--- src/rtl/shift_arbiter_if.sv ---
// shift_arbiter_if -- bundle of every non-clock signal around shift_arbiter.
//
// Groups three ports:
//   request  : reqValid/reqReady handshake plus reqData, reqLeft and reqCount,
//              which hold two requesters side by side (requester i owns bit i,
//              byte i and nibble i).
//   shifter  : srEnable/srLoad/srShiftLeft/srDatain drive an external 8-bit
//              bidirectional shift register; srDataout returns its contents.
//   response : rspValid/rspReady handshake with rspId and rspData.
//
// Modports:
//   slave  -- the arbiter side (shift_arbiter uses this one).
//   master -- the environment side: the requesters, the shift register and
//             the result consumer.
interface shift_arbiter_if;
  logic [1:0]  reqValid;
  logic [1:0]  reqReady;
  logic [15:0] reqData;
  logic [1:0]  reqLeft;
  logic [7:0]  reqCount;
  logic        srEnable;
  logic        srLoad;
  logic        srShiftLeft;
  logic [7:0]  srDatain;
  logic [7:0]  srDataout;
  logic        rspValid;
  logic        rspReady;
  logic        rspId;
  logic [7:0]  rspData;

  modport slave (
    input  reqValid, reqData, reqLeft, reqCount, srDataout, rspReady,
    output reqReady, srEnable, srLoad, srShiftLeft, srDatain,
           rspValid, rspId, rspData
  );

  modport master (
    output reqValid, reqData, reqLeft, reqCount, srDataout, rspReady,
    input  reqReady, srEnable, srLoad, srShiftLeft, srDatain,
           rspValid, rspId, rspData
  );
endinterface

--- src/rtl/shift_arbiter.sv ---
// shift_arbiter -- arbitrates two requesters onto one external 8-bit
// bidirectional shift register.
//
// A command carries a load byte, a direction and a shift count. The command is
// handled in four steps:
//   1. The command is accepted in IDLE.
//   2. LOAD puts the byte into the shift register.
//   3. SHIFT shifts the register once per cycle, count times. A count above 8
//      is clamped to 8.
//   4. RESP presents the register contents until the consumer accepts them.
// Only one command is in flight at a time.
//
// Ports:
//   clock -- rising-edge clock for all state.
//   reset -- asynchronous, active-high. It forces IDLE and discards any
//            operation in flight.
//   bus   -- shift_arbiter_if.slave. It carries the request, shifter and
//            response ports.
//
// Configuration:
//   SHIFT_ARB_ROUND_ROBIN_EN
//     Defined   : under contention, the requester not granted last wins.
//     Undefined : fixed priority. Requester 0 always wins contention, and no
//                 last-grant state exists.
module shift_arbiter (
  input  logic           clock,
  input  logic           reset,
  shift_arbiter_if.slave bus
);

  typedef enum logic [1:0] {IDLE, LOAD, SHIFT, RESP} state_t;

  state_t     state;
  logic [3:0] cnt;          // shifts still to perform
  logic       dir;          // captured direction, 1 = left
  logic       sr_enable;
  logic       sr_load;
  logic       sr_shift_left;
  logic [7:0] sr_datain;    // doubles as the captured load byte
  logic       rsp_valid;
  logic       rsp_id;

`ifdef SHIFT_ARB_ROUND_ROBIN_EN
  logic       last_grant;
`endif

  logic       winner;
  logic [1:0] grant;
  logic [7:0] sel_data;
  logic [3:0] sel_count;

  // Arbitration and the IDLE accept are combinational so that the transfer
  // happens in the same cycle the winner presents reqValid.
  always_comb begin
    // NOTE: every always_comb output gets a default first. A path that leaves
    // a signal unassigned would infer a latch.
    winner = ~bus.reqValid[0];
    grant  = 2'b00;
`ifdef SHIFT_ARB_ROUND_ROBIN_EN
    if (&bus.reqValid) winner = ~last_grant;
`endif
    // The grant is also masked during reset so reqReady reads 00 while reset
    // is held.
    if (state == IDLE && !reset && bus.reqValid[winner]) grant[winner] = 1'b1;
    sel_data  = winner ? bus.reqData[15:8] : bus.reqData[7:0];
    sel_count = winner ? bus.reqCount[7:4] : bus.reqCount[3:0];
  end

  // rspData mirrors the register directly. A registered copy taken when
  // entering RESP would catch the value from before the final shift.
  assign bus.rspData     = (state == RESP) ? bus.srDataout : 8'h00;
  assign bus.reqReady    = grant;
  assign bus.srEnable    = sr_enable;
  assign bus.srLoad      = sr_load;
  assign bus.srShiftLeft = sr_shift_left;
  assign bus.srDatain    = sr_datain;
  assign bus.rspValid    = rsp_valid;
  assign bus.rspId       = rsp_id;

  // NOTE: sequential state uses non-blocking assignments only. All registers
  // then update together at the edge, whatever the statement order.
  always_ff @(posedge clock or posedge reset) begin
    if (reset) begin
      state         <= IDLE;
      cnt           <= 4'd0;
      dir           <= 1'b0;
      sr_enable     <= 1'b0;
      sr_load       <= 1'b0;
      sr_shift_left <= 1'b0;
      sr_datain     <= 8'h00;
      rsp_valid     <= 1'b0;
      rsp_id        <= 1'b0;
`ifdef SHIFT_ARB_ROUND_ROBIN_EN
      last_grant    <= 1'b1;
`endif
    end else begin
      case (state)
        IDLE: begin
          if (|grant) begin
            state         <= LOAD;
            sr_enable     <= 1'b1;
            sr_load       <= 1'b1;
            sr_shift_left <= 1'b0;
            sr_datain     <= sel_data;
            dir           <= bus.reqLeft[winner];
            cnt           <= (sel_count > 4'd8) ? 4'd8 : sel_count;
            rsp_id        <= winner;
`ifdef SHIFT_ARB_ROUND_ROBIN_EN
            last_grant    <= winner;
`endif
          end
        end
        LOAD: begin
          sr_load <= 1'b0;
          if (cnt != 4'd0) begin
            state         <= SHIFT;
            sr_shift_left <= dir;
          end else begin
            state     <= RESP;
            sr_enable <= 1'b0;
            rsp_valid <= 1'b1;
          end
        end
        SHIFT: begin
          // cnt holds the shifts left including this one, so cnt == 1 is
          // the last shift cycle.
          if (cnt == 4'd1) begin
            state         <= RESP;
            sr_enable     <= 1'b0;
            sr_shift_left <= 1'b0;
            rsp_valid     <= 1'b1;
          end
          cnt <= cnt - 4'd1;
        end
        RESP: begin
          if (bus.rspReady) begin
            state     <= IDLE;
            rsp_valid <= 1'b0;
          end
        end
        default: state <= IDLE;
      endcase
    end
  end

endmodule
--- src/flat_wrapper.sv ---
// flat-port wrapper written by rule: the top's interface ports become plain ports
module shift_arbiter_flat 
  (clock, reset, bus_reqValid, bus_reqData, bus_reqLeft, bus_reqCount, bus_srDataout, bus_rspReady, bus_reqReady, bus_srEnable, bus_srLoad, bus_srShiftLeft, bus_srDatain, bus_rspValid, bus_rspId, bus_rspData);
  shift_arbiter_if bus_i ();
  input  logic clock;
  input  logic reset;
  input wire logic [$bits(bus_i.reqValid)-1:0] bus_reqValid;
  input wire logic [$bits(bus_i.reqData)-1:0] bus_reqData;
  input wire logic [$bits(bus_i.reqLeft)-1:0] bus_reqLeft;
  input wire logic [$bits(bus_i.reqCount)-1:0] bus_reqCount;
  input wire logic [$bits(bus_i.srDataout)-1:0] bus_srDataout;
  input wire logic [$bits(bus_i.rspReady)-1:0] bus_rspReady;
  output wire logic [$bits(bus_i.reqReady)-1:0] bus_reqReady;
  output wire logic [$bits(bus_i.srEnable)-1:0] bus_srEnable;
  output wire logic [$bits(bus_i.srLoad)-1:0] bus_srLoad;
  output wire logic [$bits(bus_i.srShiftLeft)-1:0] bus_srShiftLeft;
  output wire logic [$bits(bus_i.srDatain)-1:0] bus_srDatain;
  output wire logic [$bits(bus_i.rspValid)-1:0] bus_rspValid;
  output wire logic [$bits(bus_i.rspId)-1:0] bus_rspId;
  output wire logic [$bits(bus_i.rspData)-1:0] bus_rspData;
  assign bus_i.reqValid = bus_reqValid;
  assign bus_i.reqData = bus_reqData;
  assign bus_i.reqLeft = bus_reqLeft;
  assign bus_i.reqCount = bus_reqCount;
  assign bus_i.srDataout = bus_srDataout;
  assign bus_i.rspReady = bus_rspReady;
  assign bus_reqReady = bus_i.reqReady;
  assign bus_srEnable = bus_i.srEnable;
  assign bus_srLoad = bus_i.srLoad;
  assign bus_srShiftLeft = bus_i.srShiftLeft;
  assign bus_srDatain = bus_i.srDatain;
  assign bus_rspValid = bus_i.rspValid;
  assign bus_rspId = bus_i.rspId;
  assign bus_rspData = bus_i.rspData;
  shift_arbiter u_core (.clock(clock), .reset(reset), .bus(bus_i));
endmodule
--- config.mk ---
export PLATFORM = ihp-sg13g2
export DESIGN_NAME = shift_arbiter_flat
export DESIGN_NICKNAME = d
export VERILOG_FILES = /design/src/rtl/shift_arbiter_if.sv /design/src/rtl/shift_arbiter.sv /design/src/flat_wrapper.sv
export SDC_FILE = /design/constraint.sdc
export NUM_CORES = 1
export LEC_CHECK = 0
export BUFFER_PORTS_ARGS = -buffer_cell sg13g2_buf_2
export CORE_ASPECT_RATIO = 1.1
export CORE_UTILIZATION = 52
export DETAILED_ROUTE_END_ITERATION = 12
export PLACE_DENSITY = 0.95
export SLEW_MARGIN = 30
export SYNTH_ARGS = -nofsm -noshare
export SYNTH_HDL_FRONTEND = slang
export SYNTH_SLANG_ARGS = --single-unit
--- constraint.sdc ---
create_clock -name clock -period 2.4 [get_ports clock]
set_input_delay 0.36 -clock clock [delete_from_list [all_inputs] [get_ports clock]]
set_output_delay 0.36 -clock clock [all_outputs]
set_load 0.01 [all_outputs]
==> flow_metrics.py, run 1 <==
metrics = {
    "route": {
        "ant_nets": 0,
        "metal4_length_um": 179,
        "metal2_length_um": 2665,
        "drcViolationCount": 0,
        "first_pass_iters": 4,
        "wl_per_cell_um": 24.26,
        "viasPerCell": 5.548,
        "dr_wl_metal3_um": 2249,
        "initialDrtViolationCount": 61,
        "num_vias": 1165,
        "drt-total-wl_um": 5094,
    },
    "worst_setup_path": {
        "setup.worst_path.class": "reg2out",
        "worstReg2RegStart": "u_core.state[0]",
        "crit_required_ps": 2040,
        "end_kind": "primary output",
        "worstPathArrival_ps": 890,
        "rrSetupSlack_ps": 1160,
        "r2r_end": "u_core.bus.srLoad",
        "startpoint_type": "register",
        "path_max_fanout": 8,
        "cp-startpoint": "u_core.state[0]",
        "reg2regPathDepth": 6,
    },
    "logic_synthesis": {
        "synthTopCellsByArea": "dfrbpq_1, a21oi_1, a21oi_2, and2_1, buf_8",
        "seq_area_frac_synth_pct": 43.65,
        "synth_commonest_cells": "dfrbpq_1, a21oi_1, and2_1, nor2b_1",
        "yosysTopAreaCell": "dfrbpq_1",
        "syn-cell-area_um2": 2244,
        "synth_warnings": 1,
        "synth_top_area_share_pct": 43.65,
        "synth_cells": 140,
        "synth_ff_type": "dfrbpq_1",
        "synth.most_common_cell": "dfrbpq_1",
        "ys_ff_latch": 20,
        "syn_avg_cell_area_um2": 16.03,
        "syn_nets": 179,
        "ys_types": 22,
    },
    "place": {
        "detailed_place_hpwl_um": 4303,
        "port_buffers": 61,
        "dp_cells": 205,
        "gp_congestion": 0.5617,
    },
    "worst_hold_path": {
        "hold_depth": 2,
        "min_to": "u_core.bus.srDatain[2]",
        "holdCritPathClass": "reg2reg",
        "hp-start": "u_core.bus.srDatain[2]",
    },
    "power_and_ir_drop": {
        "peakVddDrop_mv": 4.939,
        "p_leak_nw": 94.47,
        "cellPowerDensity_nw_per_um2": 506.4,
        "clkPwrFrac_pct": 7.8,
        "p_sw_w": 0.0004289,
        "p_int_w": 0.0009843,
        "p_sw_share_pct": 30.35,
        "power_frac_seq_pct": 53.0,
        "power_frac_comb_pct": 39.2,
    },
    "die": {
        "die_w_um": 97.64,
        "rows": 17,
        "start_util_pct": 56.41,
        "io_pins": 62,
        "nWellTaps": 0,
        "fp.dieArea_um2": 10150,
        "core_um2": 3979,
        "die_h_um": 103.9,
    },
    "grt": {
        "grt_overflow_total": 0,
        "grt_antenna_before_repair": 0,
        "grt_usage_pct": 7.449,
        "grt_max_degree": 9,
        "grt_pass1_vias": 1231,
        "grt_first_pass_wirelength_um": 8085,
    },
    "layout": {
        "finish.net_count": 251,
        "drive_gt1_share_pct": 44.29,
        "fin_cells": 210,
        "area_growth_pct": 24.33,
        "regArea_um2": 979.8,
        "nFillCells": 195,
        "multiInputGateArea_um2": 1098,
        "num_antenna_cells": 0,
    },
    "timing": {
        "rsz0062_at_grt": "no",
        "hold_violations": 0,
        "post-route-period-util_pct": 51.93,
        "slew_viol_final": 0,
        "drv_fanout": 0,
        "fmax_mhz": 802.3,
        "finalSetupViolCount": 0,
        "min_period_ps": 1246,
        "tns_ps": 0,
        "finalClockSkew_ps": 7.279,
        "worst_slew_pin_slew_ps": 228.7,
        "relSlewSlack_pct": 90.88,
    },
    "clock_tree": {
        "root_buffer": "buf_2",
        "hold_buffers": 0,
        "cts_tree": "built",
        "clk_pin_slew_worst_paths_ps": 50,
        "cts_sinks": 20,
        "clk_latency_ps": 200,
        "cts_buffers": 5,
        "htreeDepth": 2,
        "post_cts_resize_count": 0,
        "postCtsSetupRepairBufs": 0,
        "ctsLongestPathBuffers": 2,
    },
    "job": {
        "drv.max_cap_violation_count": 0,
    },
    "status": {
        "outcome": "completed",
    },
}
power groups by stage:
stage / Combinational [W] / Sequential (W) / Clock [W]
5_1_grt: 0.000612 / 0.000760 / 0.000131
2_1_floorplan: 0.000382 / 0.000757 / 0
3_3_place_gp: 0.000530 / 0.000750 / 0
6_report: 0.000554 / 0.000749 / 0.000110
4_1_cts: 0.000558 / 0.000750 / 0.000115
3_5_place_dp: 0.000555 / 0.000756 / 0
metrics by stage:
| stage | setup slack, ps | total power [W] | hold WS [ps] | util, % | cell area (um^2) |
|---|---|---|---|---|---|
| 2_1_floorplan | 1341 | 0.001140 | 283.3 | - | 2244 |
| 3_3_place_gp | 1063 | 0.001279 | 286.9 | 68.99 | 2745 |
| 3_5_place_dp | 992.5 | 0.001311 | 296.3 | 68.99 | 2745 |
| 4_1_cts | 1128 | 0.001422 | 307.9 | 70.13 | 2791 |
| 5_1_grt | 1029 | 0.001503 | 289.2 | 70.13 | 2791 |
| 6_report | 1154 | 0.001413 | 312.2 | 70.13 | 2791 |
how the worst max path moves through the flow:
stage,slack [ps],to
6_report,1150,bus_rspData[7]
5_1_grt,1030,bus_rspData[7]
4_1_cts,1130,bus_rspData[7]
3_5_place_dp,990,u_core.bus.srDatain[3]
3_3_place_gp,1060,u_core.bus.srLoad
2_1_floorplan,1340,bus_reqReady[0]
state kept, by name, summed over array words and instances, names as in the netlist:
register and flops:
u_core.dir 1, u_core.bus.rspValid 1, u_core.bus.srLoad 1, u_core.bus.srDatain 8
u_core.bus.rspId 1, u_core.cnt 4, u_core.bus.srEnable 1, u_core.state 2
u_core.bus.srShiftLeft 1
cell families (layout without fill, tap and decap cells):
kind of cell           Yosys count  count (layout)  share of synthesized area (%)
AO/OA/AOI/OAI                   41              41                          19.89
buffers and inverters           13              83                          7.437
flip-flops                      20              20                          43.65
multiplexers                     2               2                          1.617
AND/OR/NAND/NOR                 64              64                          27.41
cell usage in the layout (no fill, tap or decap), drive strengths merged:
cell / Yosys / final
buf: 8 / 78
a21oi: 28 / 28
dfrbpq: 20 / 20
nor2: 19 / 19
nor2b: 16 / 16
and2: 13 / 13
o21ai: 8 / 8
nand2b: 6 / 6
inv: 5 / 5
nor3: 4 / 4
nand2: 3 / 3
or2: 3 / 3
a21o: 2 / 2
mux2: 2 / 2
a221oi: 2 / 2
a22oi: 1 / 1
critical path, cell delays in order (launching register included):
cell and delay, ps:
dfrbpq_1 230, and2_1 110, buf_1 140, and2_1 130, buf_2 90
metal layers:
metal   GRT usage [%]  up-vias  share of wire, %
Metal5              0        -                 0
Metal4         0.1449        0               3.5
Metal3          11.46       31                44
Metal2          19.12      513                52
Metal1              -      621                 -
final cells by class:
class | instances | share of cell area [%]
Multi-Input combinational cell | 107 | 39.34
Timing Repair Buffer | 73 | 22.95
Sequential cell | 20 | 35.11
Clock buffer | 5 | 1.625
Inverter | 5 | 0.9753
No activity file was read; power rests on OpenSTA's default activity.
==> run 2: changes to the inputs <==
--- a/config.mk
+++ b/config.mk
@@ -5,11 +5,12 @@
 export SDC_FILE = /design/constraint.sdc
 export NUM_CORES = 1
 export LEC_CHECK = 0
+export ABC_AREA = 1
 export BUFFER_PORTS_ARGS = -buffer_cell sg13g2_buf_2
 export CORE_ASPECT_RATIO = 1.1
-export CORE_UTILIZATION = 52
+export CORE_UTILIZATION = 48
 export DETAILED_ROUTE_END_ITERATION = 12
-export PLACE_DENSITY = 0.95
+export PLACE_DENSITY = 0.94
 export SLEW_MARGIN = 30
 export SYNTH_ARGS = -nofsm -noshare
 export SYNTH_HDL_FRONTEND = slang
==> constraint.sdc (replaced) <==
create_clock -name clock -period 1.3 [get_ports clock]
set_input_delay 0.195 -clock clock [delete_from_list [all_inputs] [get_ports clock]]
set_output_delay 0.195 -clock clock [all_outputs]
set_load 0.01 [all_outputs]
==> run 2 against run 1 <==
Compared with the run above: area after synthesis is 6.0% lower; clock-buffer cell count stayed put; combinational power grew 73%; worst hold slack worse by 94 ps; die area increased by 1.2%; non-clock buffer count fell by 3; final area down 2.6%; critical path type unchanged; largest cell class unchanged.
==> flow_metrics.py, run 2 <==
metrics = {
    "status": {
        "outcome": "completed",
    },
    "logic_synthesis": {
        "syn-cell-area_um2": 2110,
        "synth_top_area_share_pct": 46.43,
        "synth_ff_type": "dfrbpq_1",
        "synth_commonest_cells": "nand2_1, o21ai_1, dfrbpq_1, nand2b_1, inv_1",
        "synth.most_common_cell": "nand2_1",
        "synth_cells": 153,
        "syn_avg_cell_area_um2": 13.79,
        "yosysTopAreaCell": "dfrbpq_1",
        "synth_warnings": 1,
        "ys_types": 23,
        "syn_nets": 192,
        "synthTopCellsByArea": "dfrbpq_1, nand2_1, o21ai_1, nand2b_1, nor2b_1",
        "seq_area_frac_synth_pct": 46.43,
        "ys_ff_latch": 20,
    },
    "route": {
        "drt-total-wl_um": 4549,
        "initialDrtViolationCount": 82,
        "wl_per_cell_um": 20.49,
        "num_vias": 1149,
        "viasPerCell": 5.176,
        "first_pass_iters": 4,
        "ant_nets": 0,
        "drcViolationCount": 0,
    },
    "timing": {
        "min_period_ps": 1138,
        "tns_ps": 0,
        "rsz0062_at_grt": "no",
        "finalClockSkew_ps": 1.041,
        "drv_fanout": 0,
        "fmax_mhz": 879.1,
        "slew_viol_final": 0,
        "hold_violations": 0,
        "worst_slew_pin_slew_ps": 259.3,
        "relSlewSlack_pct": 89.66,
        "finalSetupViolCount": 0,
        "post-route-period-util_pct": 87.50,
    },
    "clock_tree": {
        "clk_pin_slew_worst_paths_ps": 60,
        "ctsLongestPathBuffers": 2,
        "post_cts_resize_count": 0,
        "cts_sinks": 20,
        "cts_buffers": 5,
        "clk_latency_ps": 190,
        "postCtsSetupRepairBufs": 0,
        "root_buffer": "buf_2",
        "htreeDepth": 2,
        "hold_buffers": 0,
        "cts_tree": "built",
    },
    "place": {
        "port_buffers": 61,
        "gp_congestion": 0.5560,
        "detailed_place_hpwl_um": 3930,
    },
    "power_and_ir_drop": {
        "power_frac_comb_pct": 38.0,
        "p_leak_nw": 110.6,
        "clkPwrFrac_pct": 7.9,
        "power_frac_seq_pct": 54.0,
        "p_sw_w": 0.0007822,
        "cellPowerDensity_nw_per_um2": 926.4,
        "p_sw_share_pct": 31.07,
        "peakVddDrop_mv": 16.75,
        "p_int_w": 0.001736,
    },
    "die": {
        "io_pins": 62,
        "fp.dieArea_um2": 10270,
        "core_um2": 4278,
        "start_util_pct": 49.32,
        "rows": 18,
        "die_w_um": 98.22,
        "nWellTaps": 0,
        "die_h_um": 104.5,
    },
    "layout": {
        "final_cell_mix": "buf_2, nand2_1, o21ai_1",
        "final_core_util_pct": 63.53,
        "finish.net_count": 263,
        "area_growth_pct": 28.80,
        "regArea_um2": 979.8,
        "drive_gt1_share_pct": 32.88,
        "final_common_cell": "buf_2",
        "multiInputGateArea_um2": 994.3,
        "nFillCells": 243,
        "num_antenna_cells": 0,
        "largest_reg_flops": 8,
    },
    "worst_setup_path": {
        "worstPathArrival_ps": 940,
        "setup.worst_path.class": "reg2out",
        "crit_required_ps": 1110,
        "startpoint_type": "register",
        "end_kind": "primary output",
        "path_max_fanout": 8,
    },
    "grt": {
        "grt_max_degree": 9,
        "grt_pass1_vias": 1191,
        "grt_usage_pct": 6.667,
        "grt_overflow_total": 0,
        "grt_antenna_before_repair": 0,
        "grt_first_pass_wirelength_um": 7243,
    },
    "job": {
        "drv.max_cap_violation_count": 0,
    },
    "worst_hold_path": {
        "holdCritPathClass": "in2reg",
    },
}
run 2: changes by cell type after synthesis, moves of 10 or more:
cell      previous run  this run
a21oi_1             18         6
a21oi_2             10         0
and2_1              13         1
nand2_1              3        33
nand2b_1             5        15
o21ai_1              8        22
run 2: metal layers:
metal	routed length [um]	track usage, %
Metal2	2354	16.80
Metal3	2089	10.59
Metal4	105	0
Metal5	0	0
run 2: per-stage QoR:
stage	total power, W	hold WS (ps)	instances	instance area (um^2)	worst slack (ps)
final	0.002518	218.1	222	2718	162.5
after global routing	0.002705	202.7	222	2718	43.48
after CTS	0.002536	214.0	222	2718	144.3
after detailed placement	0.002341	280.9	217	2673	216.3
after global placement	0.002312	276.1	217	2673	259.7
after floorplan	0.001978	266.3	153	2110	479.9
run 2: power groups by stage:
stage	Clock [W]	Sequential, W	Combinational, W
floorplan	0	0.00138	0.000594
global placement	0	0.00137	0.000939
detailed placement	0	0.00138	0.000964
CTS	0.000203	0.00137	0.000967
global route	0.000231	0.00139	0.00109
finish	0.000200	0.00136	0.000958
run 2: cell families (layout without fill, tap and decap cells):
group                     count (synthesis)  in the layout  synth area share (%)
xor gates and xnor gates                  2              2                 1.376
muxes                                     1              1                0.8599
buffers and inverters                    20             89                 6.449
and+or+nand+nor                          80             80                 31.73
DFF                                      20             20                 46.43
AOI/OAI and AO/OA                        30             30                 13.15
run 2: cell type report:
cell class              instances  area share [%]
multi-input cells             113           36.58
flip-flops and latches         20           36.05
repair buffers                 70           22.83
inverters                      14           2.870
clock buffers                   5           1.669
run 2: critical path, stage by stage, from the launching register on:
cell and delay [ps]:
dfrbpq_1 260, nand2_1 130, buf_1 160, nor2b_1 90
buf_2 100
run 2: path summary, 6_finish.rpt:
| path | from | endpoint | slack (ps) | cells past startpoint |
|---|---|---|---|---|
| setup / recovery | u_core.state[1] | bus_rspData[5] | 160 | 4 |
| hold / removal | bus_reqData[1] | u_core.bus.srDatain[1] | 220 | 3 |
| setup reg to reg | u_core.state[1] | u_core.bus.srDatain[4] | 270 | 5 |
| hold reg to reg | u_core.bus.srEnable | u_core.bus.srEnable | 290 | 2 |
| max in group asynchronous | reset | u_core.bus.rspValid | 670 | 3 |
| min in group asynchronous | reset | u_core.bus.srDatain[1] | 340 | 2 |
==> run 3: changes to the inputs <==
--- a/config.mk
+++ b/config.mk
@@ -7,10 +7,9 @@
 export LEC_CHECK = 0
 export ABC_AREA = 1
 export BUFFER_PORTS_ARGS = -buffer_cell sg13g2_buf_2
-export CORE_ASPECT_RATIO = 1.1
-export CORE_UTILIZATION = 48
+export CORE_UTILIZATION = 51
 export DETAILED_ROUTE_END_ITERATION = 12
-export PLACE_DENSITY = 0.94
+export PLACE_DENSITY = 0.95
 export SLEW_MARGIN = 30
 export SYNTH_ARGS = -nofsm -noshare
 export SYNTH_HDL_FRONTEND = slang
==> constraint.sdc (replaced) <==
create_clock -name clock -period 1.4 [get_ports clock]
set_input_delay 0.28 -clock clock [delete_from_list [all_inputs] [get_ports clock]]
set_output_delay 0.28 -clock clock [all_outputs]
set_load 0.01 [all_outputs]
==> run 3 against run 2 <==
Compared with the run above: non-clock buffer count stayed put; register-to-register slack improved by 50 ps; via count stayed put; clock skew up 6.3 ps; die area fell by 3.9%; global-route usage up 0.38 points; worst hold slack better by 77 ps; largest cell class unchanged.
==> flow_metrics.py, run 3 (synthesized netlist as in run 2, its figures left out) <==
metrics = {
    "status": {
        "outcome": "completed",
    },
    "worst_setup_path": {
        "cp-startpoint": "u_core.state[1]",
        "cp-endpoint": "bus_rspData[1]",
        "worstReg2RegStart": "u_core.state[1]",
        "reg2regPathDepth": 6,
        "setup.worst_path.class": "reg2out",
        "r2r_end": "u_core.dir",
        "startpoint_type": "register",
        "crit_required_ps": 1120,
        "worstPathArrival_ps": 970,
        "path_max_fanout": 8,
        "end_kind": "primary output",
        "rrSetupSlack_ps": 320,
    },
    "place": {
        "port_buffers": 61,
        "gp_congestion": 0.5827,
        "detailed_place_hpwl_um": 4038,
        "dpl_cell_area_um2": 2673,
    },
    "timing": {
        "hold_violations": 0,
        "fmax_mhz": 797.3,
        "finalClockSkew_ps": 7.376,
        "drv_fanout": 0,
        "worst_slew_pin_slew_ps": 265.4,
        "tns_ps": 0,
        "slew_viol_final": 0,
        "min_period_ps": 1254,
        "relSlewSlack_pct": 89.42,
        "finalSetupViolCount": 0,
        "post-route-period-util_pct": 89.59,
        "rsz0062_at_grt": "no",
    },
    "clock_tree": {
        "cts_buffers": 5,
        "postCtsSetupRepairBufs": 0,
        "hold_buffers": 0,
        "ctsLongestPathBuffers": 2,
        "cts_tree": "built",
        "cts_sinks": 20,
        "post_cts_resize_count": 0,
        "root_buffer": "buf_2",
        "clk_latency_ps": 190,
        "htreeDepth": 2,
        "clk_pin_slew_worst_paths_ps": 60,
    },
    "power_and_ir_drop": {
        "p_leak_nw": 84.92,
        "peakVddDrop_mv": 13.48,
        "cellPowerDensity_nw_per_um2": 866.3,
    },
    "worst_hold_path": {
        "hold_depth": 2,
        "holdCritPathClass": "reg2reg",
    },
    "grt": {
        "grt_max_degree": 9,
        "grt_overflow_total": 0,
        "grt_pass1_vias": 1196,
        "grt_usage_pct": 7.052,
        "grt_first_pass_wirelength_um": 7286,
        "grt_antenna_before_repair": 0,
    },
    "die": {
        "die_w_um": 99.33,
        "die_h_um": 99.33,
        "rows": 16,
        "start_util_pct": 54.65,
        "fp.dieArea_um2": 9865,
        "io_pins": 62,
        "nWellTaps": 0,
        "core_um2": 3861,
    },
    "route": {
        "wl_per_cell_um": 21.32,
        "drcViolationCount": 0,
        "viasPerCell": 5.176,
        "dr_wl_metal3_um": 1945,
        "num_vias": 1149,
        "ant_nets": 0,
        "metal2_length_um": 2656,
        "first_pass_iters": 4,
        "drt-total-wl_um": 4732,
        "metal4_length_um": 131,
        "initialDrtViolationCount": 57,
    },
    "layout": {
        "final_area_um2": 2718,
        "largest_reg_flops": 8,
        "area_growth_pct": 28.80,
        "final_core_util_pct": 70.39,
        "finish.net_count": 263,
        "drive_gt1_share_pct": 32.88,
        "final_common_cell": "buf_2",
        "num_antenna_cells": 0,
        "final_cell_mix": "buf_2, nand2_1, o21ai_1",
    },
    "job": {
        "drv.max_cap_violation_count": 0,
    },
}
run 3: cell counts in the layout (fill, tap and decap cells not counted):
Identical to the previous run, type by type.
run 3: worst max-delay path: stages (launching register included):
cell      delay, ps
dfrbpq_1        280
nand2_1         140
buf_1           170
nor2b_1          90
buf_2           110
run 3: report_power, final:
part / total, W / internal, W / switching, W
logic: 0.000905 / 0.000395 / 0.000510
registers: 0.00127 / 0.00115 / 0.000120
clock network: 0.000184 / 0.0000710 / 0.000113
total: 0.00235 / 0.00161 / 0.000743
run 3: layout make-up:
| type | count | area [um^2] |
|---|---|---|
| Inverter | 14 | 78.02 |
| Sequential cell | 20 | 979.8 |
| Multi-Input combinational cell | 113 | 994.3 |
| Fill cell | 214 | 1143 |
| Clock buffer | 5 | 45.36 |
| Timing Repair Buffer | 70 | 620.5 |
run 3: through the flow:
step,setup slack [ps],instances,hold WS (ps),power [W]
detailed placement,198.5,217,279.5,0.002180
floorplan,475.5,153,266.3,0.001836
global route,1.922,222,292.7,0.002521
finish,145.8,222,295.1,0.002355
global placement,252.8,217,276.3,0.002151
CTS,145.2,222,296.2,0.002365
run 3: how the worst min path moves through the flow:
stage	startpoint	end	slack, ps
global placement	u_core.bus.rspValid	u_core.bus.rspValid	280
global route	bus_reqData[2]	u_core.bus.srDatain[2]	290
detailed placement	u_core.bus.srShiftLeft	u_core.bus.srShiftLeft	280
finish	u_core.bus.srDatain[5]	u_core.bus.srDatain[5]	300
floorplan	u_core.dir	u_core.dir	270
CTS	u_core.bus.srShiftLeft	u_core.bus.srShiftLeft	300
run 3: routing by layer:
| metal | track usage (%) | up-vias | part of all wire (%) |
|---|---|---|---|
| Metal2 | 18.50 | 488 | 56 |
| Metal5 | 0 | - | 0 |
| Metal1 | - | 640 | - |
| Metal3 | 10.68 | 21 | 41 |
| Metal4 | 0 | 0 | 2.8 |
